This run uses the IHP SG13G2 PDK with a modified .lib file. The gates' delay, capacitance and power values were changed, so the results differ from those of the original IHP SG13G2. The other PDK files (.lef, .gds, wire RC) are unchanged.

[src/rtl/mem_burst_pkg.sv]
`default_nettype none
// ============================================================================
//  Module      : mem_burst_pkg
//  Description : Shared types and constants for the line-to-burst responder.
//                Holds the FSM state encoding, the default line and beat
//                widths, the beats-per-line count and the number of byte
//                offset bits inside one line.
//  Revision    : 1.0 - initial release
// ============================================================================
package mem_burst_pkg;

  // Default geometry: a 256-bit cache line moved as four 64-bit beats.
  localparam int unsigned LB_LINE_W      = 256;
  localparam int unsigned LB_BURST_W     = 64;
  localparam int unsigned LB_BEATS       = LB_LINE_W / LB_BURST_W;

  // Address bits that select a byte within a line; zeroed on capture.
  localparam int unsigned LB_OFFSET_BITS = $clog2(LB_LINE_W / 8);

  typedef enum logic [1:0] {
    IDLE  = 2'd0,
    READ  = 2'd1,
    WRITE = 2'd2,
    DONE  = 2'd3
  } lb_state_t;

endpackage : mem_burst_pkg
`default_nettype wire

[src/rtl/line_burst_responder.sv]
`default_nettype none
// ============================================================================
//  Module      : line_burst_responder
//  Description : Responder side of the cache's physical-memory line port.
//                Accepts one line request at a time, serialises it into a
//                fixed-length burst of ascending beats (beat 0 first), gathers
//                returned read beats into a line, and answers the cache with
//                a one-cycle pmem_resp.
//  Revision    : 1.0 - initial release
//
//  Ports
//    clk            in   clock
//    rst            in   synchronous active-high reset
//    pmem_read      in   line read request, level, held until pmem_resp
//    pmem_write     in   line write request, level, held until pmem_resp
//    pmem_address   in   line address (ADDR_W), stable while request held
//    pmem_wdata     in   write line (LINE_W), stable while pmem_write held
//    pmem_rdata     out  assembled read line (LINE_W), registered
//    pmem_resp      out  one-cycle completion pulse
//    burst_address  out  line-aligned burst address (ADDR_W)
//    burst_read     out  burst read request
//    burst_write    out  burst write request
//    burst_wdata    out  current write beat (BURST_W)
//    burst_rdata    in   current read beat (BURST_W)
//    burst_resp     in   beat accepted / valid this cycle
// ============================================================================
module line_burst_responder
  import mem_burst_pkg::*;
#(
  parameter int unsigned LINE_W  = LB_LINE_W,
  parameter int unsigned BURST_W = LB_BURST_W,
  parameter int unsigned ADDR_W  = 32
) (
  input  logic               clk,
  input  logic               rst,
  input  logic               pmem_read,
  input  logic               pmem_write,
  input  logic [ADDR_W-1:0]  pmem_address,
  input  logic [LINE_W-1:0]  pmem_wdata,
  output logic [LINE_W-1:0]  pmem_rdata,
  output logic               pmem_resp,
  output logic [ADDR_W-1:0]  burst_address,
  output logic               burst_read,
  output logic               burst_write,
  output logic [BURST_W-1:0] burst_wdata,
  input  logic [BURST_W-1:0] burst_rdata,
  input  logic               burst_resp
);

  localparam int unsigned BEATS       = LINE_W / BURST_W;
  localparam int unsigned OFFSET_BITS = $clog2(LINE_W / 8);
  localparam int unsigned CNT_W       = (BEATS > 1) ? $clog2(BEATS) : 1;

  localparam logic [CNT_W-1:0]  LAST_BEAT = CNT_W'(BEATS - 1);
  // Clears the byte-offset bits so the burst always starts on a line boundary.
  localparam logic [ADDR_W-1:0] ADDR_MASK = ~(ADDR_W'((64'd1 << OFFSET_BITS) - 64'd1));

  lb_state_t          state_q, state_d;
  logic [CNT_W-1:0]   cnt_q,   cnt_d;
  logic [ADDR_W-1:0]  addr_q,  addr_d;
  logic [LINE_W-1:0]  wdata_q, wdata_d;
  logic [LINE_W-1:0]  rdata_q, rdata_d;

  always_ff @(posedge clk) begin
    if (rst) begin
      state_q <= IDLE;
      cnt_q   <= '0;
      addr_q  <= '0;
      wdata_q <= '0;
      rdata_q <= '0;
    end else begin
      state_q <= state_d;
      cnt_q   <= cnt_d;
      addr_q  <= addr_d;
      wdata_q <= wdata_d;
      rdata_q <= rdata_d;
    end
  end

  always_comb begin
    state_d = state_q;
    cnt_d   = cnt_q;
    addr_d  = addr_q;
    wdata_d = wdata_q;
    rdata_d = rdata_q;

    unique case (state_q)
      IDLE: begin
        // Write has priority when both requests are raised together.
        if (pmem_write) begin
          addr_d  = pmem_address & ADDR_MASK;
          wdata_d = pmem_wdata;
          cnt_d   = '0;
          state_d = WRITE;
        end else if (pmem_read) begin
          addr_d  = pmem_address & ADDR_MASK;
          cnt_d   = '0;
          state_d = READ;
        end
      end

      READ: begin
        // Cycles without burst_resp are stalls: nothing moves.
        if (burst_resp) begin
          rdata_d[cnt_q*BURST_W +: BURST_W] = burst_rdata;
          if (cnt_q == LAST_BEAT) begin
            cnt_d   = '0;
            state_d = DONE;
          end else begin
            cnt_d = cnt_q + 1'b1;
          end
        end
      end

      WRITE: begin
        if (burst_resp) begin
          if (cnt_q == LAST_BEAT) begin
            cnt_d   = '0;
            state_d = DONE;
          end else begin
            cnt_d = cnt_q + 1'b1;
          end
        end
      end

      DONE: begin
        state_d = IDLE;
      end

      default: begin
        state_d = IDLE;
      end
    endcase
  end

  // All handshake outputs decode directly from the registered state, so they
  // are glitch-free and drop to zero together on reset.
  assign pmem_resp     = (state_q == DONE);
  assign burst_read    = (state_q == READ);
  assign burst_write   = (state_q == WRITE);
  assign burst_address = addr_q;
  assign burst_wdata   = wdata_q[cnt_q*BURST_W +: BURST_W];
  assign pmem_rdata    = rdata_q;

endmodule : line_burst_responder
`default_nettype wire

[config.mk]
export PLATFORM = ihp-sg13g2
export DESIGN_NAME = line_burst_responder
export DESIGN_NICKNAME = d
export VERILOG_FILES = /design/src/rtl/mem_burst_pkg.sv /design/src/rtl/line_burst_responder.sv
export SDC_FILE = /design/constraint.sdc
export NUM_CORES = 1
export LEC_CHECK = 0
export ABC_CLOCK_PERIOD_IN_PS = 1200
export BUFFER_PORTS_ARGS = -buffer_cell sg13g2_buf_1
export CAP_MARGIN = 0
export CORE_MARGIN = 25
export CORE_UTILIZATION = 49
export CTS_BUF_LIST = sg13g2_buf_16
export CTS_CLUSTER_SIZE = 8
export DETAILED_ROUTE_END_ITERATION = 6
export LIB_FILES = /design/modified/sg13g2_stdcell_typ_1p20V_25C.lib
export PLACE_DENSITY = 0.76
export REMOVE_ABC_BUFFERS = 1
export SYNTH_ARGS = -nofsm -noshare
export SYNTH_HDL_FRONTEND = slang
export SYNTH_SLANG_ARGS = --single-unit
[constraint.sdc]
create_clock -name clk -period 1.2 [get_ports clk]
set_clock_uncertainty 0.1 [all_clocks]
set_input_delay 0.18 -clock clk [delete_from_list [all_inputs] [get_ports clk]]
set_output_delay 0.18 -clock clk [all_outputs]
set_load 0.01 [all_outputs]
[ihp-sg13g2_excerpts/config.mk]
# From ihp-sg13g2/config.mk (excerpt)
# The design's config.mk overrides what is set with ?=.
export DONT_USE_CELLS += \
sg13g2_lgcp_1 \
sg13g2_sighold \
sg13g2_slgcp_1 \
sg13g2_dfrbp_2
export IO_PLACER_V ?= Metal2
export IO_PLACER_H ?= Metal3
export CORE_MARGIN ?= 17.5
export PLACE_DENSITY ?= 0.65
export MIN_ROUTING_LAYER    ?= Metal2
export MAX_ROUTING_LAYER    ?= Metal5
[ihp-sg13g2_excerpts/tech.lef]
# From ihp-sg13g2/lef/sg13g2_tech.lef (excerpt)
LAYER Metal2
  TYPE ROUTING ;
  DIRECTION VERTICAL ;
  PITCH 0.48 ;
  WIDTH 0.20 ;
END Metal2
LAYER Metal3
  TYPE ROUTING ;
  DIRECTION HORIZONTAL ;
  PITCH 0.42 ;
  WIDTH 0.20 ;
END Metal3
LAYER Metal4
  TYPE ROUTING ;
  DIRECTION VERTICAL ;
  PITCH 0.48 ;
  WIDTH 0.20 ;
END Metal4
LAYER Metal5
  TYPE ROUTING ;
  DIRECTION HORIZONTAL ;
  PITCH 0.42 ;
  WIDTH 0.20 ;
END Metal5
# From ihp-sg13g2/lef/sg13g2_stdcell.lef (excerpt)
SITE CoreSite
  CLASS CORE ;
  SIZE 0.48 BY 3.78 ;
END CoreSite
[ihp-sg13g2_excerpts/setRC.tcl]
# From ihp-sg13g2/setRC.tcl (excerpt)
# Resistance in kohm and capacitance in pF, per um of wire. Final timing uses extracted values instead.
set_layer_rc -layer Metal2 -resistance 2.53519E-03 -capacitance 1.69121E-04
set_layer_rc -layer Metal3 -resistance 1.54329E-03 -capacitance 1.82832E-04
set_layer_rc -layer Metal4 -resistance 6.31424E-04 -capacitance 1.66454E-04
set_layer_rc -layer Metal5 -resistance 6.84051E-04 -capacitance 8.57431E-05
set_wire_rc -signal -resistance 2.07259E-03 -capacitance 1.73072E-04
set_wire_rc -clock -resistance 2.48603E-03 -capacitance 1.44812E-04
[ihp-sg13g2_excerpts/modified/cells.lib]
/* modified .lib (not the original values) */
/* Excerpt of the modified library that the flow read. It holds, for a selection of cell families,
   the type with the most total area after synthesis of run 1. Some cells of the worst setup path
   after layout of run 1 are included. Delay tables are given for some arcs of that path, cut to the
   rows and columns near its slews and loads. Where several tables fit an arc's edges, the slowest
   sets its delay; tables that set no delay on this path are left out. Further tables are examples,
   with their first few index points only. Everything else is left out. */
/* /design/modified/sg13g2_stdcell_typ_1p20V_25C.lib (modified) */
library (sg13g2_stdcell_typ_1p20V_25C) {
  delay_model : table_lookup;
  capacitive_load_unit (1,pf);
  leakage_power_unit : "1pW";
  time_unit : "1ns";
  voltage_unit : "1V";
  nom_voltage : 1.2;
  power_lut_template (POWER_7x7ds1) {
    variable_1 : input_transition_time;
    variable_2 : total_output_net_capacitance;
  }
  lu_table_template (TIMING_DELAY_7x7ds1) {
    variable_1 : input_net_transition;
    variable_2 : total_output_net_capacitance;
  }
  power_lut_template (passive_POWER_7x1ds1) {
    variable_1 : input_transition_time;
  }
  cell (sg13g2_a21oi_1) {
    area : 9.072;
    cell_leakage_power : 136.228;
    pin (Y) {
      direction : "output";
      function : "!((A1*A2)+B1)";
      timing () {
        related_pin : "A1";
        timing_sense : negative_unate;
        timing_type : combinational;
        cell_rise (TIMING_DELAY_7x7ds1) {
          index_1 ("0.0186, 0.0966");
          index_2 ("0.001, 0.0234, 0.039");
          values ( \
            "0.0469102, 0.178703, 0.268736", \
            "0.0726478, 0.211162, 0.301619" \
          );
        }
      }
      internal_power () {
        related_pin : "B1";
        rise_power (POWER_7x7ds1) {
          index_1 ("0.0186, 0.0966");
          index_2 ("0.001, 0.0234");
          values ( \
            "0.00302055, 0.00362321", \
            "0.00294049, 0.00328801" \
          );
        }
      }
    }
    pin (A1) {
      direction : "input";
      capacitance : 0.00301392;
      rise_capacitance : 0.00298592;
      fall_capacitance : 0.00304192;
    }
    pin (A2) {
      direction : "input";
      capacitance : 0.00304949;
      rise_capacitance : 0.00309582;
      fall_capacitance : 0.00300316;
    }
    pin (B1) {
      direction : "input";
      capacitance : 0.00287829;
      rise_capacitance : 0.0029488;
      fall_capacitance : 0.00280779;
    }
  }
  cell (sg13g2_and2_1) {
    area : 9.072;
    cell_leakage_power : 254.579;
    pin (X) {
      direction : "output";
      function : "(A*B)";
      timing () {
        related_pin : "A";
        timing_sense : positive_unate;
        timing_type : combinational;
        cell_rise (TIMING_DELAY_7x7ds1) {
          index_1 ("0.0186, 0.0966, 0.174");
          index_2 ("0.001, 0.0234");
          values ( \
            "0.0497231, 0.101311", \
            "0.0738654, 0.126184", \
            "0.0897082, 0.142646" \
          );
        }
      }
    }
    pin (A) {
      direction : "input";
      capacitance : 0.00256799;
      rise_capacitance : 0.00256981;
      fall_capacitance : 0.00256615;
    }
    pin (B) {
      direction : "input";
      capacitance : 0.00256148;
      rise_capacitance : 0.00261539;
      fall_capacitance : 0.00250757;
    }
  }
  cell (sg13g2_buf_1) {
    area : 7.2576;
    pin (X) {
      direction : "output";
      function : "A";
      timing () {
        related_pin : "A";
        timing_sense : positive_unate;
        timing_type : combinational;
        cell_rise (TIMING_DELAY_7x7ds1) {
          index_1 ("0.0186, 0.0966");
          index_2 ("0.001, 0.0234, 0.039");
          values ( \
            "0.0417488, 0.0968646, 0.133468", \
            "0.0696984, 0.125352, 0.162015" \
          );
        }
      }
    }
    pin (A) {
      direction : "input";
      capacitance : 0.00203705;
      rise_capacitance : 0.00206346;
      fall_capacitance : 0.00201065;
    }
  }
  cell (sg13g2_buf_16) {
    area : 45.36;
    cell_leakage_power : 1717.88;
    pin (X) {
      direction : "output";
      function : "A";
    }
    pin (A) {
      direction : "input";
      capacitance : 0.0153449;
      rise_capacitance : 0.0156022;
      fall_capacitance : 0.0150876;
    }
  }
  cell (sg13g2_buf_2) {
    area : 9.072;
    pin (X) {
      direction : "output";
      function : "A";
      timing () {
        related_pin : "A";
        timing_sense : positive_unate;
        timing_type : combinational;
        cell_fall (TIMING_DELAY_7x7ds1) {
          index_1 ("0.0186, 0.0966, 0.174");
          index_2 ("0.001, 0.0468, 0.078");
          values ( \
            "0.0512801, 0.102957, 0.132473", \
            "0.0817561, 0.134525, 0.164112", \
            "0.101793, 0.156162, 0.185878" \
          );
        }
      }
    }
    pin (A) {
      direction : "input";
      capacitance : 0.00235733;
      rise_capacitance : 0.0023967;
      fall_capacitance : 0.00231797;
    }
  }
  cell (sg13g2_buf_8) {
    area : 23.5872;
    pin (X) {
      direction : "output";
      function : "A";
      timing () {
        related_pin : "A";
        timing_sense : positive_unate;
        timing_type : combinational;
        cell_rise (TIMING_DELAY_7x7ds1) {
          index_1 ("0.0186, 0.0966, 0.174");
          index_2 ("0.001, 0.1872");
          values ( \
            "0.0469311, 0.108117", \
            "0.0786899, 0.140864", \
            "0.0993518, 0.163175" \
          );
        }
      }
    }
    pin (A) {
      direction : "input";
      capacitance : 0.0077092;
      rise_capacitance : 0.00783797;
      fall_capacitance : 0.00758045;
    }
  }
  cell (sg13g2_dfrbpq_1) {
    area : 48.9888;
    cell_leakage_power : 832.141;
    pin (Q) {
      direction : "output";
      function : "IQ";
    }
    pin (CLK) {
      direction : "input";
      capacitance : 0.00196647;
      rise_capacitance : 0.00210824;
      fall_capacitance : 0.00180108;
      internal_power () {
        rise_power (passive_POWER_7x1ds1) {
          index_1 ("0.0186, 0.0966");
          values ( \
            "0.0123724, 0.0119398" \
          );
        }
      }
    }
    pin (D) {
      direction : "input";
      capacitance : 0.00100793;
      rise_capacitance : 0.00100077;
      fall_capacitance : 0.0010151;
    }
    pin (RESET_B) {
      direction : "input";
      capacitance : 0.00361153;
      rise_capacitance : 0.00361858;
      fall_capacitance : 0.00360565;
    }
    ff (IQ,IQN) {
      clear : "RESET_B'";
      clocked_on : "CLK";
      next_state : "D";
    }
  }
  cell (sg13g2_dfrbpq_2) {
    area : 50.8032;
    pin (Q) {
      direction : "output";
      function : "IQ";
      timing () {
        related_pin : "CLK";
        timing_sense : non_unate;
        timing_type : rising_edge;
        cell_rise (TIMING_DELAY_7x7ds1) {
          index_1 ("0.0186, 0.0966");
          index_2 ("0.001, 0.0468, 0.078");
          values ( \
            "0.180877, 0.258385, 0.305428", \
            "0.22143, 0.298928, 0.345936" \
          );
        }
      }
    }
    pin (CLK) {
      direction : "input";
      capacitance : 0.00197313;
      rise_capacitance : 0.00211514;
      fall_capacitance : 0.00180745;
    }
    pin (D) {
      direction : "input";
      capacitance : 0.00101053;
      rise_capacitance : 0.00100346;
      fall_capacitance : 0.0010176;
    }
    pin (RESET_B) {
      direction : "input";
      capacitance : 0.00364281;
      rise_capacitance : 0.00365017;
      fall_capacitance : 0.00363668;
    }
    ff (IQ,IQN) {
      clear : "RESET_B'";
      clocked_on : "CLK";
      next_state : "D";
    }
  }
  cell (sg13g2_inv_16) {
    area : 34.4736;
    cell_leakage_power : 1209.06;
    pin (Y) {
      direction : "output";
      function : "!(A)";
      timing () {
        related_pin : "A";
        timing_sense : negative_unate;
        timing_type : combinational;
        cell_rise (TIMING_DELAY_7x7ds1) {
          index_1 ("0.0186, 0.0966");
          index_2 ("0.001, 0.3744");
          values ( \
            "0.0252868, 0.11757", \
            "0.0443977, 0.173646" \
          );
        }
      }
    }
    pin (A) {
      direction : "input";
      capacitance : 0.030043;
      rise_capacitance : 0.030577;
      fall_capacitance : 0.029509;
    }
  }
  cell (sg13g2_mux4_1) {
    area : 38.1024;
    cell_leakage_power : 869.503;
    pin (X) {
      direction : "output";
      function : "(A0*(!S0*!S1))+(A1*(S0*!S1))+(A2*(!S0*S1))+(A3*(S0*S1))";
      timing () {
        related_pin : "S0";
        timing_sense : negative_unate;
        timing_type : combinational;
        when : "(A2 * !A3 * S1)";
        cell_fall (TIMING_DELAY_7x7ds1) {
          index_1 ("0.0186, 0.0966");
          index_2 ("0.0234, 0.039, 0.0648");
          values ( \
            "0.330935, 0.379206, 0.451495", \
            "0.378277, 0.426678, 0.499249" \
          );
        }
      }
    }
    pin (A0) {
      direction : "input";
      capacitance : 0.00275458;
      rise_capacitance : 0.00279762;
      fall_capacitance : 0.00271153;
    }
    pin (A1) {
      direction : "input";
      capacitance : 0.00273214;
      rise_capacitance : 0.00277254;
      fall_capacitance : 0.00269175;
    }
    pin (A2) {
      direction : "input";
      capacitance : 0.00275324;
      rise_capacitance : 0.00279457;
      fall_capacitance : 0.00271191;
    }
    pin (A3) {
      direction : "input";
      capacitance : 0.00281438;
      rise_capacitance : 0.00285456;
      fall_capacitance : 0.0027742;
    }
    pin (S0) {
      direction : "input";
      capacitance : 0.00816629;
      rise_capacitance : 0.00973235;
      fall_capacitance : 0.00660023;
    }
    pin (S1) {
      direction : "input";
      capacitance : 0.00496787;
      rise_capacitance : 0.00502257;
      fall_capacitance : 0.00491317;
    }
  }
  cell (sg13g2_nand2_1) {
    area : 7.2576;
    cell_leakage_power : 105.619;
    pin (Y) {
      direction : "output";
      function : "!(A*B)";
      timing () {
        related_pin : "A";
        timing_sense : negative_unate;
        timing_type : combinational;
        cell_rise (TIMING_DELAY_7x7ds1) {
          index_1 ("0.0186, 0.0966");
          index_2 ("0.001, 0.0234, 0.039");
          values ( \
            "0.0299878, 0.114656, 0.171727", \
            "0.0576914, 0.170957, 0.230064" \
          );
        }
      }
      internal_power () {
        related_pin : "B";
        rise_power (POWER_7x7ds1) {
          index_1 ("0.0186, 0.0966, 0.174");
          index_2 ("0.001, 0.0234");
          values ( \
            "0.00268541, 0.00288852", \
            "0.0024754, 0.00270112", \
            "0.00263556, 0.00261622" \
          );
        }
      }
    }
    pin (A) {
      direction : "input";
      capacitance : 0.00285707;
      rise_capacitance : 0.00289836;
      fall_capacitance : 0.00281578;
    }
    pin (B) {
      direction : "input";
      capacitance : 0.00294834;
      rise_capacitance : 0.00306507;
      fall_capacitance : 0.0028316;
    }
  }
  cell (sg13g2_nor4_2) {
    area : 21.7728;
    cell_leakage_power : 303.293;
    pin (Y) {
      direction : "output";
      function : "!(A+B+C+D)";
      timing () {
        related_pin : "A";
        timing_sense : negative_unate;
        timing_type : combinational;
        cell_rise (TIMING_DELAY_7x7ds1) {
          index_1 ("0.0186, 0.0966, 0.174");
          index_2 ("0.001, 0.0468");
          values ( \
            "0.0867391, 0.301169", \
            "0.106595, 0.321454", \
            "0.119585, 0.33669" \
          );
        }
      }
    }
    pin (A) {
      direction : "input";
      capacitance : 0.00518299;
      rise_capacitance : 0.00512312;
      fall_capacitance : 0.00524286;
    }
    pin (B) {
      direction : "input";
      capacitance : 0.00514544;
      rise_capacitance : 0.00512983;
      fall_capacitance : 0.00516105;
    }
    pin (C) {
      direction : "input";
      capacitance : 0.00510485;
      rise_capacitance : 0.00513014;
      fall_capacitance : 0.00507957;
    }
    pin (D) {
      direction : "input";
      capacitance : 0.00498057;
      rise_capacitance : 0.00514681;
      fall_capacitance : 0.00481433;
    }
  }
  cell (sg13g2_o21ai_1) {
    area : 9.072;
    cell_leakage_power : 254.546;
    pin (Y) {
      direction : "output";
      function : "!((A1+A2)*B1)";
      timing () {
        related_pin : "A1";
        timing_sense : negative_unate;
        timing_type : combinational;
        cell_rise (TIMING_DELAY_7x7ds1) {
          index_1 ("0.0186, 0.0966, 0.174");
          index_2 ("0.001, 0.0234, 0.039");
          values ( \
            "0.0574837, 0.192319, 0.284646", \
            "0.0819995, 0.220188, 0.312758", \
            "0.0979402, 0.244038, 0.336947" \
          );
        }
      }
    }
    pin (A1) {
      direction : "input";
      capacitance : 0.00246123;
      rise_capacitance : 0.00252885;
      fall_capacitance : 0.00239361;
    }
    pin (A2) {
      direction : "input";
      capacitance : 0.00243864;
      rise_capacitance : 0.0025751;
      fall_capacitance : 0.00230217;
    }
    pin (B1) {
      direction : "input";
      capacitance : 0.00234303;
      rise_capacitance : 0.00240872;
      fall_capacitance : 0.00227734;
    }
  }
  cell (sg13g2_or4_1) {
    area : 14.5152;
    cell_leakage_power : 146.449;
    pin (X) {
      direction : "output";
      function : "(A+B+C+D)";
      timing () {
        related_pin : "A";
        timing_sense : positive_unate;
        timing_type : combinational;
        cell_rise (TIMING_DELAY_7x7ds1) {
          index_1 ("0.0186, 0.0966");
          index_2 ("0.001, 0.0234, 0.039");
          values ( \
            "0.083762, 0.170117, 0.224906", \
            "0.137181, 0.223346, 0.278154" \
          );
        }
      }
    }
    pin (A) {
      direction : "input";
      capacitance : 0.00194089;
      rise_capacitance : 0.00195076;
      fall_capacitance : 0.00193101;
    }
    pin (B) {
      direction : "input";
      capacitance : 0.00187286;
      rise_capacitance : 0.00189919;
      fall_capacitance : 0.00184654;
    }
    pin (C) {
      direction : "input";
      capacitance : 0.00184829;
      rise_capacitance : 0.00188653;
      fall_capacitance : 0.00181007;
    }
    pin (D) {
      direction : "input";
      capacitance : 0.00178672;
      rise_capacitance : 0.00186493;
      fall_capacitance : 0.00170851;
    }
  }
  cell (sg13g2_tiehi) {
    area : 7.2576;
    cell_leakage_power : 72.5826;
    pin (L_HI) {
      direction : "output";
      function : "1";
    }
  }
}
# results with the modified .lib
**Yosys cells after proc, flatten, opt, wreduce, memory -nomap -nowiden**

Index checks and enable logic that the tools add are counted.

- $add $sub $neg: 2
- Equality and inequality tests: 7
- Shifts and indexed selects: 3
- Mux-type cells: 13
- Reductions and logical operators: 9

Operators with widths:

| kind | count |
|---|---|
| 256-bit bitwise mux | 1 |
| 64-bit by 34-bit variable shift with 256-bit output (first input constant) | 1 |
| 256-bit by 9-bit variable part select with 64-bit output | 1 |
| 64-bit by 34-bit variable part select with 256-bit output | 1 |
| 32-bit 2-to-1 mux | 2 |
| 8-bit negator with 34-bit output | 1 |
| 2-bit 2-to-1 mux | 8 |
| 2-bit == test (second input constant) | 3 |
| 2-bit one-hot mux with 3 select lines | 1 |
| 2-bit AND reduction | 3 |
| 3-bit AND reduction | 2 |
| 2-bit by 1-bit != test with 1-bit output (second input constant) | 2 |
| 2-bit one-hot mux with 2 select lines | 1 |
| 2-bit nonzero test | 2 |
| 3-bit != test (second input constant) | 1 |
| 2-bit by 1-bit adder with 2-bit output (second input constant) | 1 |
| 2-bit by 1-bit == test with 1-bit output (second input constant) | 1 |
| 2-bit logical NOT | 1 |
| 2-bit OR reduction | 1 |

- Register bits after elaboration: 548
- Output and inout port bits: 355
- Word-level logic and storage cells: 39

**Logic depth before layout (Yosys ltp)**

Gate-level depths: netlist of run 1.

- Depth in word-level cells: 4
- Mapped depth: 10
- Depth with buffers taken out: 5

**Worst setup path before layout of run 1**

Ideal clock, no wire load.

- Path kind: register to register
- Start point: register state_q[1]
- End point: register rdata_q[100] (netlist: pmem_rdata[100])
- Data arrival time: 0.968 ns
- Required time: 0.960 ns
- Setup slack: -0.009 ns
- Stages on the path, launching flop included: 10
- Buffers on the path: 4
- Cells stage by stage: dfrbpq_1 -> buf_16 -> nand2b_2 -> buf_8 -> inv_16 -> nand4_1 -> buf_4 -> buf_16 -> nand2_2 -> a21oi_2

- Longest elaborated chain between the ends: 2

RTL lines:

| item | line | source |
|---|---|---|
| from (decl) | line_burst_responder.sv:58 | `lb_state_t state_q, state_d;` |
| from (signal assigned) | line_burst_responder.sv:72 | `state_q <= state_d;` |
| 2-bit by 1-bit == test with 1-bit output | n/a |  |
| net burst_read | line_burst_responder.sv:43 | `output logic burst_read,` |
| 2-bit AND reduction (no line) | n/a |  |
| to (signal assigned) | line_burst_responder.sv:76 | `rdata_q <= rdata_d;` |
| to (decl) | line_burst_responder.sv:62 | `logic [LINE_W-1:0] rdata_q, rdata_d;` |

The timed path passes the listed nets, and every way through them passes these cells.
A chain may end at the register's enable or synchronous reset.

**Worst setup path after layout of run 1**

- Start point: register cnt_q[0]
- End point: output port burst_wdata[54]

- Longest elaborated chain between the ends: 1

RTL lines:

| item | line | source |
|---|---|---|
| from (decl) | line_burst_responder.sv:59 | `logic [CNT_W-1:0] cnt_q, cnt_d;` |
| from (signal assigned) | line_burst_responder.sv:73 | `cnt_q <= cnt_d;` |
| 256-bit by 9-bit variable part select with 64-bit output | line_burst_responder.sv:142 | `assign burst_wdata = wdata_q[cnt_q*BURST_W +: BURST_W];` |
| to (decl) | line_burst_responder.sv:45 | `output logic [BURST_W-1:0] burst_wdata,` |

Every way passes these cells.

**Use of the excerpt's cells after synthesis of run 1**

Cells by type:

| library cell | count | area of all instances (µm²) |
|---|---|---|
| dfrbpq_1 | 543 | 26600.9 |
| nand2_1 | 850 | 6169.0 |
| a21oi_1 | 363 | 3293.1 |
| mux4_1 | 64 | 2438.6 |
| buf_16 | 25 | 1134.0 |
| buf_1 | 134 | 972.5 |
| buf_8 | 14 | 330.2 |
| buf_2 | 33 | 299.4 |
| o21ai_1 | 5 | 45.4 |
| nor4_2 | 2 | 43.5 |
| inv_16 | 1 | 34.5 |
| and2_1 | 3 | 27.2 |
| or4_1 | 1 | 14.5 |
| tiehi | 1 | 7.3 |
| types not in the excerpt (17) | 513 | 6444.7 |
| all cells | 2552 | 47854.8 |

**Worst setup path after layout of run 1, arc by arc**

With extracted wires. A load is pins plus wire; the timer also models wire resistance, so a delay can differ from the table's value at that load.

- Path kind: register to output
- Clock arrival at the launching flip-flop: 0.2587 ns

Arcs:

| library cell | timing arc | edge in and out | wire delay to the input (ns) | slew at the input (ns) | load (pF) | cell delay (ns) | arrival at the output (ns) |
|---|---|---|---|---|---|---|---|
| dfrbpq_2 | CLK -> Q | rise -> rise | 0.0000 | 0.0193 | 0.0116 | 0.1990 | 0.4578 |
| buf_8 | A -> X | rise -> rise | 0.0001 | 0.0404 | 0.0765 | 0.0800 | 0.5379 |
| buf_1 | A -> X | rise -> rise | 0.0011 | 0.0423 | 0.0103 | 0.0731 | 0.6121 |
| buf_8 | A -> X | rise -> rise | 0.0001 | 0.0427 | 0.0168 | 0.0619 | 0.6742 |
| mux4_1 | S0 -> X | rise -> fall | 0.0001 | 0.0191 | 0.0246 | 0.3345 | 1.0088 |
| buf_2 | A -> X | fall -> fall | 0.0008 | 0.1220 | 0.0211 | 0.1114 | 1.1211 |

- Data arrival time: 1.1216 ns
- Required time: 0.9200 ns
- Setup slack: -0.2016 ns

# results with the modified .lib
==> results.ini, run 1 <==
[clock_network]
clock-sinks = 543
cts_tree = built
clock_latency_ns = 0.26
clock_path_buffers = 3
cts_inserted_buffers = 85
cts-root-buf = buf_16
htree_num_levels = 4
clkTransAtPathRegs_ns = 0.02

[cells_and_area]
multiInputGateArea_sq_um = 19600
area_growth_pct = 55.4
seqCellArea_sq_um = 26600
utilization_pct = 76.9
fill_cells = 3213
layout.nets = 4750
final-instance-count-excl-fill = 4404
drive_gt1_share_pct = 34.2
antennaDiodeCount = 0

[global_route]
antenna_found_initial = 0
grt_usage_pct = 15.0
grt_pass1_wl_microns = 221000
grt_max_degree = 17
grt-ovfl-total = 0
grt_pass1_vias = 26000

[yosys]
yosysTopAreaCellShare_pct = 55.6
synth_area_sq_um = 47900
synth_area_leaders = dfrbpq_1 56%, nand2_1 13%, a21oi_1 6.9%, a21oi_2 5.5%, nand2_2 5.2%
ys_types = 31
yosysSeqAreaShare_pct = 55.6
yosysMostFrequentCell = nand2_1
ys.warnings.count = 1
synth_common_cells = 850 x nand2_1, 543 x dfrbpq_1, 363 x a21oi_1
synth_ff_type = dfrbpq_1
syn_area_per_cell_sq_um = 18.8
synth_largest_area_cell = dfrbpq_1
synthCells = 2552
synth.ff_latch_count = 543

[power_and_ir_drop]
power.density_nw_per_um2 = 695
seqPwrFrac_pct = 55.6
p_sw_share_pct = 16.1
p_switching_uw = 8330
internal_power_uw = 43400
leakagePower_uw = 2.91
power.share.clock_pct = 34.3
combPwrFrac_pct = 10.1
ir_drop_v = 0.0184

[placed_design]
gp_congestion = 0.650
port_buffers = 701
numPlacedInstances = 3939
dp_hpwl_microns = 105000

[timing]
setup_viol = 318
worst_pin_slew_ns = 0.237
hold_violations = 0
period_needed_ns = 1.40
fmax_mhz = 713
fin_ws_ns = -0.202
rsz0062_at_grt = true
fin_crit_sh_pct = 117
drv_fanout = 1
slew_headroom_pct = 90.5
drv_slew = 0

[worst_setup_path]
crit_fanout = 5
critPathSlowestCell = mux4_1
crit_path_frequent_cell = buf_8
crit_type = flop to primary output
crit_required_ns = 0.92
path_cells = buf_8 -> buf_1 -> buf_8 -> mux4_1 -> buf_2
arrival_ns = 1.12
crit_path_end_kind = primary output
startpoint_type = flop
cpPeakStageDelay_ns = 0.33

[min_path]
hold_path_class = input port to flop

[floorplan]
die_h_microns = 363
coreArea_sq_um = 96700
taps = 0
die_w_microns = 363
ios = 712
placementRows = 82
start_util_pct = 49.5
die_area_sq_um = 131000

[detailed_routing]
routed_wl_microns = 182000
wl_per_cell_microns = 41.4
drc = 0
vias = 28000
ant_nets = 0
firstDrtPassIters = 5
viasPerCell = 6.36
drt_iter0_drc = 3070

[outcome]
status = finished with violations
violations = max-fanout violations, negative setup slack

[flow_run]
drv_cap = 0

[sequential cells by signal, indices dropped and copies added, names as in the netlist]
register,count
pmem_rdata,256
wdata_q,256
burst_address,27
cnt_q,2
state_q,2
[metal layers]
layer   global-route usage [%]  vias up  wire [microns]
Metal1                       -    12000               -
Metal4                    1.23      161           21100
Metal3                    23.9     2369           75500
Metal5                   0.152        -            1860
Metal2                    35.8    13500           83900
[through the flow]
stage                     power (uW)  worst slack, ns  hold slack [ns]  cell area (sq um)  setup TNS [ns]
after floorplan                30600            -6.10            0.129              48100        -2519.88
after global placement         31800          -0.0751            0.207              58100           -5.42
after detailed placement       31900          -0.0911            0.211              58100           -9.72
after CTS                      49900           -0.193         0.000198              70200          -16.51
after global routing           52500           -0.271          0.00615              74400          -42.22
final                          51700           -0.202           0.0453              74400          -15.53
[power groups by stage]
stage	registers, uW	clock network [uW]	logic (uW)
global placement	28800	0	3060
CTS	28600	17300	4010
detailed placement	28800	0	3110
finish	28700	17700	5210
global route	28800	18300	5390
floorplan	28800	0	1760
[cell usage in the layout, fill, tap and decap left out]
master         count
nor2_1             5
dfrbpq_1         540
nand2_1          411
nand2_2          669
inv_2              2
or4_1              1
buf_2            156
nor3_1             1
buf_8            122
dlygate4sd3_1    270
nor4_2             2
a21oi_1          252
buf_4             55
tiehi            543
nand2b_1           2
a21o_1             1
mux2_1             1
inv_16             1
dfrbpq_2           3
nor2b_2            2
mux4_1            64
nor2b_1            2
inv_4              1
buf_1            783
and2_2             2
a21oi_2          291
nor3_2             2
o21ai_1            5
nand4_1            6
tielo              5
and2_1             1
nor2_2             1
buf_16           196
nand2b_2           1
nand3_1            2
inv_1              3
[path summary, 6_finish.rpt]
check	startpoint	to	slack, ns	cells past startpoint
max	cnt_q[0]	burst_wdata[54]	-0.20	5
min	pmem_wdata[196]	wdata_q[196]	0.05	3
max reg2reg	state_q[1]	wdata_q[99]	-0.12	9
min reg2reg	pmem_rdata[50]	pmem_rdata[50]	0.22	2
[final cells by class]
class / instances / area share [%]
Sequential cell: 543 / 35.8
Timing Repair Buffer: 1485 / 26.5
Multi-Input combinational cell: 1724 / 26.4
Clock buffer: 97 / 5.92
Tie cell: 548 / 5.35
Inverter: 6 / 0.0952
Clock inverter: 1 / 0.00732
[worst max-delay path: cells and delay by family, from the launching register on]
family / cells / cell delay (ns)
mux: 1 / 0.33
buf+inv: 4 / 0.32
flops: 1 / 0.20
[cells by family after synthesis]
| family | share of synthesized area (%) |
|---|---|
| flip-flops | 55.6 |
| multiplexers | 5.13 |
| AND/OR/NAND/NOR | 18.8 |
| other | 0.0303 |
| buffers and inverters | 8.00 |
| AO/OA/AOI/OAI | 12.5 |
[timing repair]
item | CTS | global route
gates resized for setup | 449 | 594
setup buffers | 47 | 58
hold endpoints to repair | 270 | 3
setup endpoints to repair | 390 | 595
hold buffers | 267 | 3
pin swaps | 53 | 146
Power figures use the tool's default switching activity.
==> run 2: changes to the inputs <==
- RECOVER_POWER: unset -> 100
# results with the modified .lib
==> run 2 against run 1 <==
The flow still finishes with violations (max-fanout violations, negative setup slack). Power barely moved. Global-route usage did not move. Clock power about the same. Die area unchanged. Non-clock buffer count unchanged. Worst hold slack got worse by 0.0010 ns. Cell count stayed put. Critical endpoint is now burst_wdata[10]. Largest power group unchanged.
==> results.ini, run 2 (synthesis results as in run 1) <==
[outcome]
status = finished with violations
violations = max-fanout violations, negative setup slack

[placed_design]
dp_hpwl_microns = 105000
port_buffers = 701
pre_cts_slack_ns = -0.0911
numPlacedInstances = 3939
gp_congestion = 0.650

[detailed_routing]
firstDrtPassIters = 5
ant_nets = 0
routed_wl_microns = 182000
wl_per_cell_microns = 41.4
vias = 28000
viasPerCell = 6.35
drc = 0
drt_iter0_drc = 3146

[power_and_ir_drop]
power.density_nw_per_um2 = 696
ir_drop_v = 0.0186
combPwrFrac_pct = 10.1
power.share.clock_pct = 34.4
leakagePower_uw = 2.91
power_uw = 51700
p_sw_share_pct = 16.1
seqPwrFrac_pct = 55.6
p_switching_uw = 8340
internal_power_uw = 43400

[timing]
fmax_mhz = 716
drv_slew = 0
slew_headroom_pct = 90.6
fin_ws_ns = -0.197
rsz0062_at_grt = true
drv_fanout = 1
period_needed_ns = 1.40
worst_pin_slew_ns = 0.235
fin_crit_sh_pct = 116
holdWs_ns = 0.0443
hold_violations = 0
setup_viol = 408

[floorplan]
coreArea_sq_um = 96700
ios = 712
die_w_microns = 363
placementRows = 82
taps = 0
start_util_pct = 49.5
die_h_microns = 363
die_area_sq_um = 131000

[cells_and_area]
area_growth_pct = 55.3
utilization_pct = 76.9
seqCellArea_sq_um = 26600
layout.nets = 4750
multiInputGateArea_sq_um = 19600
fill_cells = 3218
most-common-layout-cells = 785 x buf_1, 669 x nand2_2, 543 x tiehi
final_common_cell = buf_1
drive_gt1_share_pct = 34.1
final-instance-count-excl-fill = 4404
antennaDiodeCount = 0

[worst_setup_path]
crit_path_frequent_cell = buf_16
startpoint_type = flop
arrival_ns = 1.12
crit_path_end_kind = primary output
r2r_start = state_q[1]
r2r_end = wdata_q[99]
rrSetupSlack_ns = -0.14
crit_required_ns = 0.92
crit_fanout = 7
reg2reg_depth = 9
cpPeakStageDelay_ns = 0.31
crit_type = flop to primary output
path_cells = buf_16 -> buf_16 -> buf_16 -> mux4_1 -> buf_2
critPathSlowestCell = mux4_1

[clock_network]
clkTransAtPathRegs_ns = 0.02
clock_path_buffers = 3
clock-sinks = 543
clock_latency_ns = 0.26
cts_tree = built
cts_inserted_buffers = 85
cts-root-buf = buf_16
htree_num_levels = 4

[global_route]
grt_max_degree = 17
antenna_found_initial = 0
grt-ovfl-total = 0
grt_usage_pct = 15.0
grt_pass1_vias = 26000
grt_pass1_wl_microns = 221000

[min_path]
hold_path_class = input port to flop
hp-start = burst_rdata[50]
hold_depth = 3
hold_end = pmem_rdata[50]

[flow_run]
drv_cap = 0

[run 2: repair_timing]
action / CTS / global route
resized for setup: 449 / 594
endpoints found under the setup margin: 390 / 595
pin swaps: 53 / 146
hold buffers: 267 / 3
setup buffers: 47 / 58
hold endpoints to repair: 270 / 3
[run 2: layout make-up]
| type | instances | share of cell area (%) |
|---|---|---|
| Sequential cell | 543 | 35.8 |
| Timing Repair Buffer | 1485 | 26.4 |
| Multi-Input combinational cell | 1724 | 26.4 |
| Clock buffer | 97 | 5.92 |
| Tie cell | 548 | 5.35 |
| Inverter | 6 | 0.0927 |
| Clock inverter | 1 | 0.00732 |
[run 2: through the flow]
stage	setup TNS [ns]	instance area (sq um)
after floorplan	-2519.88	48100
after global placement	-5.42	58100
after detailed placement	-9.72	58100
after CTS	-16.51	70200
after global routing	-52.03	74300
final	-18.94	74300
[run 2: power groups by stage]
| stage | combinational, uW | clock (uW) | sequential (uW) |
|---|---|---|---|
| after floorplan | 1760 | 0 | 28800 |
| after global placement | 3060 | 0 | 28800 |
| after detailed placement | 3110 | 0 | 28800 |
| after CTS | 4010 | 17300 | 28600 |
| after global routing | 5380 | 18300 | 28800 |
| final | 5200 | 17800 | 28700 |
[run 2: worst max-delay path by stage]
stage / from / to / slack, ns
2_1_floorplan: cnt_q[0] / pmem_rdata[64] / -6.10
3_3_place_gp: state_q[1] / pmem_rdata[105] / -0.08
3_5_place_dp: burst_resp / pmem_rdata[160] / -0.09
4_1_cts: cnt_q[0] / burst_wdata[43] / -0.19
5_1_grt: cnt_q[1] / burst_wdata[10] / -0.27
6_report: cnt_q[1] / burst_wdata[10] / -0.20
[run 2: routing by layer]
layer   part of all wire [%]  global-route usage, %  vias up  wire length (microns)
Metal3                    41                   23.9     2333                  75400
Metal1                     -                      -    12000                      -
Metal2                    46                   35.8    13500                  84300
Metal5                   1.1                  0.152        -                   1980
Metal4                    11                   1.23      142                  20700
[run 2: critical path: cells and delay by family, from the launching register on]
kind | cells | cell delay [ns]
flops | 1 | 0.21
buf+inv | 4 | 0.31
mux | 1 | 0.31
==> run 3: changes to the inputs <==
--- a/constraint.sdc
+++ b/constraint.sdc
@@ -4,2 +4,2 @@
 set_output_delay 0.18 -clock clk [all_outputs]
-set_load 0.01 [all_outputs]
+set_load 0.05 [all_outputs]
# results with the modified .lib
==> run 3 against run 2 <==
The flow still finishes with violations (max-fanout violations, negative setup slack). Global-route usage up 1.1 points. Worst hold slack worse by 0.0049 ns. Maximum frequency decreased by 4.1%. Power rose by 1.7%. Critical path depth up 5. Die area did not move. Clock-buffer cell count did not move. Sequential power about the same. Register-to-register slack worse by 0.12 ns. Combinational power grew 16%. Critical endpoint is now wdata_q[216]. Largest cell class unchanged. Largest power group unchanged.
==> results.ini, run 3 (synthesis results as in run 1) <==
[outcome]
status = finished with violations
violations = max-fanout violations, negative setup slack

[detailed_routing]
viasPerCell = 6.34
ant_nets = 0
metal2Wirelength_microns = 86100
vias = 28300
routed-wl-metal3_microns = 78100
firstDrtPassIters = 5
drt_iter0_drc = 3039
wl_per_cell_microns = 41.9
drc = 0
wl_metal4_microns = 21700
routed_wl_microns = 187000

[flow_run]
drv_cap = 0

[timing]
rsz0062_at_grt = true
worst_pin_slew_ns = 0.290
fmax_mhz = 687
drv_slew = 0
tns_ns = -72.14
holdWs_ns = 0.0394
hold_violations = 0
setup_viol = 573
drv_fanout = 1
fin_ws_ns = -0.257
fin_crit_sh_pct = 121
period_needed_ns = 1.46
slew_headroom_pct = 88.4

[floorplan]
placementRows = 82
start_util_pct = 49.5
coreArea_sq_um = 96700
taps = 0
ios = 712
die_area_sq_um = 131000
die_w_microns = 363
die_h_microns = 363

[clock_network]
cts_inserted_buffers = 85
cts_tree = built
clock-sinks = 543
clock_path_buffers = 3
clkTransAtPathRegs_ns = 0.02
cts-root-buf = buf_16
htree_num_levels = 4
clock_latency_ns = 0.26

[worst_setup_path]
critPathSlowestCell = dfrbpq_2
r2r_end = wdata_q[216]
cpPeakStageDelay_ns = 0.19
crit_end = wdata_q[216]
path_cells = buf_2 -> buf_8 -> nor2_2 -> and2_2 -> buf_4 -> buf_2 -> buf_4 -> buf_2 -> nand2_1 -> a21oi_1
crit_fanout = 8
reg2reg_depth = 10
rrSetupSlack_ns = -0.26
crit_type = flop to flop
crit_path_end_kind = flop
crit_path_frequent_cell = buf_2
startpoint_type = flop
crit_required_ns = 1.21
r2r_start = state_q[1]
arrival_ns = 1.47
crit_start = state_q[1]

[power_and_ir_drop]
power.density_nw_per_um2 = 691
ir_drop_v = 0.0160
leakagePower_uw = 2.86

[cells_and_area]
final_common_cell = buf_1
area_growth_pct = 59.1
layout.nets = 4819
drive_gt1_share_pct = 30.1
final-instance-count-excl-fill = 4473
antennaDiodeCount = 0
most-common-layout-cells = 806 x buf_1, 567 x nand2_1, 543 x tiehi

[global_route]
grt_usage_pct = 16.1
grt-busiest-layer = Metal2
grt_pass1_wl_microns = 236000
metal3_usage_pct = 24.9
antenna_found_initial = 1
grt_max_degree = 17
grt-ovfl-total = 0
grt_pass1_vias = 26800
grt_use_metal4_pct = 1.81
grtUsagemetal2_pct = 39.0

[placed_design]
port_buffers = 701
gp_congestion = 0.655
dp_hpwl_microns = 105000
numPlacedInstances = 3939

[min_path]
hold_path_class = input port to flop

run 3: changes by cell type in the layout (fill, tap and decap cells not counted), sizes merged:
cell | before | now
dlygate4sd3 | 270 | 276
buf | 1312 | 1375
run 3: final cells by class:
| cell class | instances | area [sq um] |
|---|---|---|
| repair buffers | 1554 | 22200 |
| fillers | 3053 | 20600 |
| inverters | 6 | 70.8 |
| clock buffers | 97 | 4400 |
| flip-flops and latches | 543 | 26600 |
| clock inverters | 1 | 5.44 |
| tie cells | 548 | 3980 |
| multi-input cells | 1724 | 18800 |
run 3: power by group:
part           internal (uW)  switching (uW)
combinational           3000            3020
sequential             28400             329
clock                  12300            5470
run 3: through the flow:
stage | total power, uW | area [sq um] | util, % | worst slack (ns)
floorplan | 31000 | 48100 | - | -6.10
detailed placement | 32700 | 59500 | 61.6 | -0.131
global placement | 32700 | 59500 | 61.5 | -0.0657
CTS | 51000 | 73600 | 76.1 | -0.213
finish | 52600 | 76100 | 78.7 | -0.257
global route | 53300 | 76100 | 78.7 | -0.342
run 3: worst max-delay path, delay by kind of cell, from the launching register on:
kind                   cells  cell delay [ns]
AOI/OAI and AO/OA          1             0.14
buffers and inverters      6             0.53
DFF                        1             0.19
and+or+nand+nor            3             0.33
run 3: layer usage:
layer | part of all wire [%] | vias to the layer above
Metal3 | 42 | 2393
Metal5 | 0.78 | -
Metal4 | 12 | 108
Metal1 | - | 12200
Metal2 | 46 | 13700
run 3: worst min-delay path by stage:
| stage | slack [ns] | startpoint | cells past startpoint | endpoint |
|---|---|---|---|---|
| after floorplan | 0.13 | rst | 1 | state_q[1] |
| after global placement | 0.21 | pmem_rdata[218] | 2 | pmem_rdata[218] |
| after detailed placement | 0.21 | pmem_rdata[130] | 2 | pmem_rdata[130] |
| after CTS | 0.001 | pmem_wdata[234] | 3 | wdata_q[234] |
| after global routing | -0.004 | pmem_wdata[162] | 3 | wdata_q[162] |
| final | 0.04 | pmem_wdata[162] | 3 | wdata_q[162] |
run 3: timing repair:
| action | in CTS | in global routing |
|---|---|---|
| pin swaps | 139 | 87 |
| resized for setup | 531 | 276 |
| setup buffers | 93 | 90 |
| endpoints found under the hold margin | 303 | 3 |
| endpoints found under the setup margin | 444 | 597 |
| hold buffers | 273 | 3 |
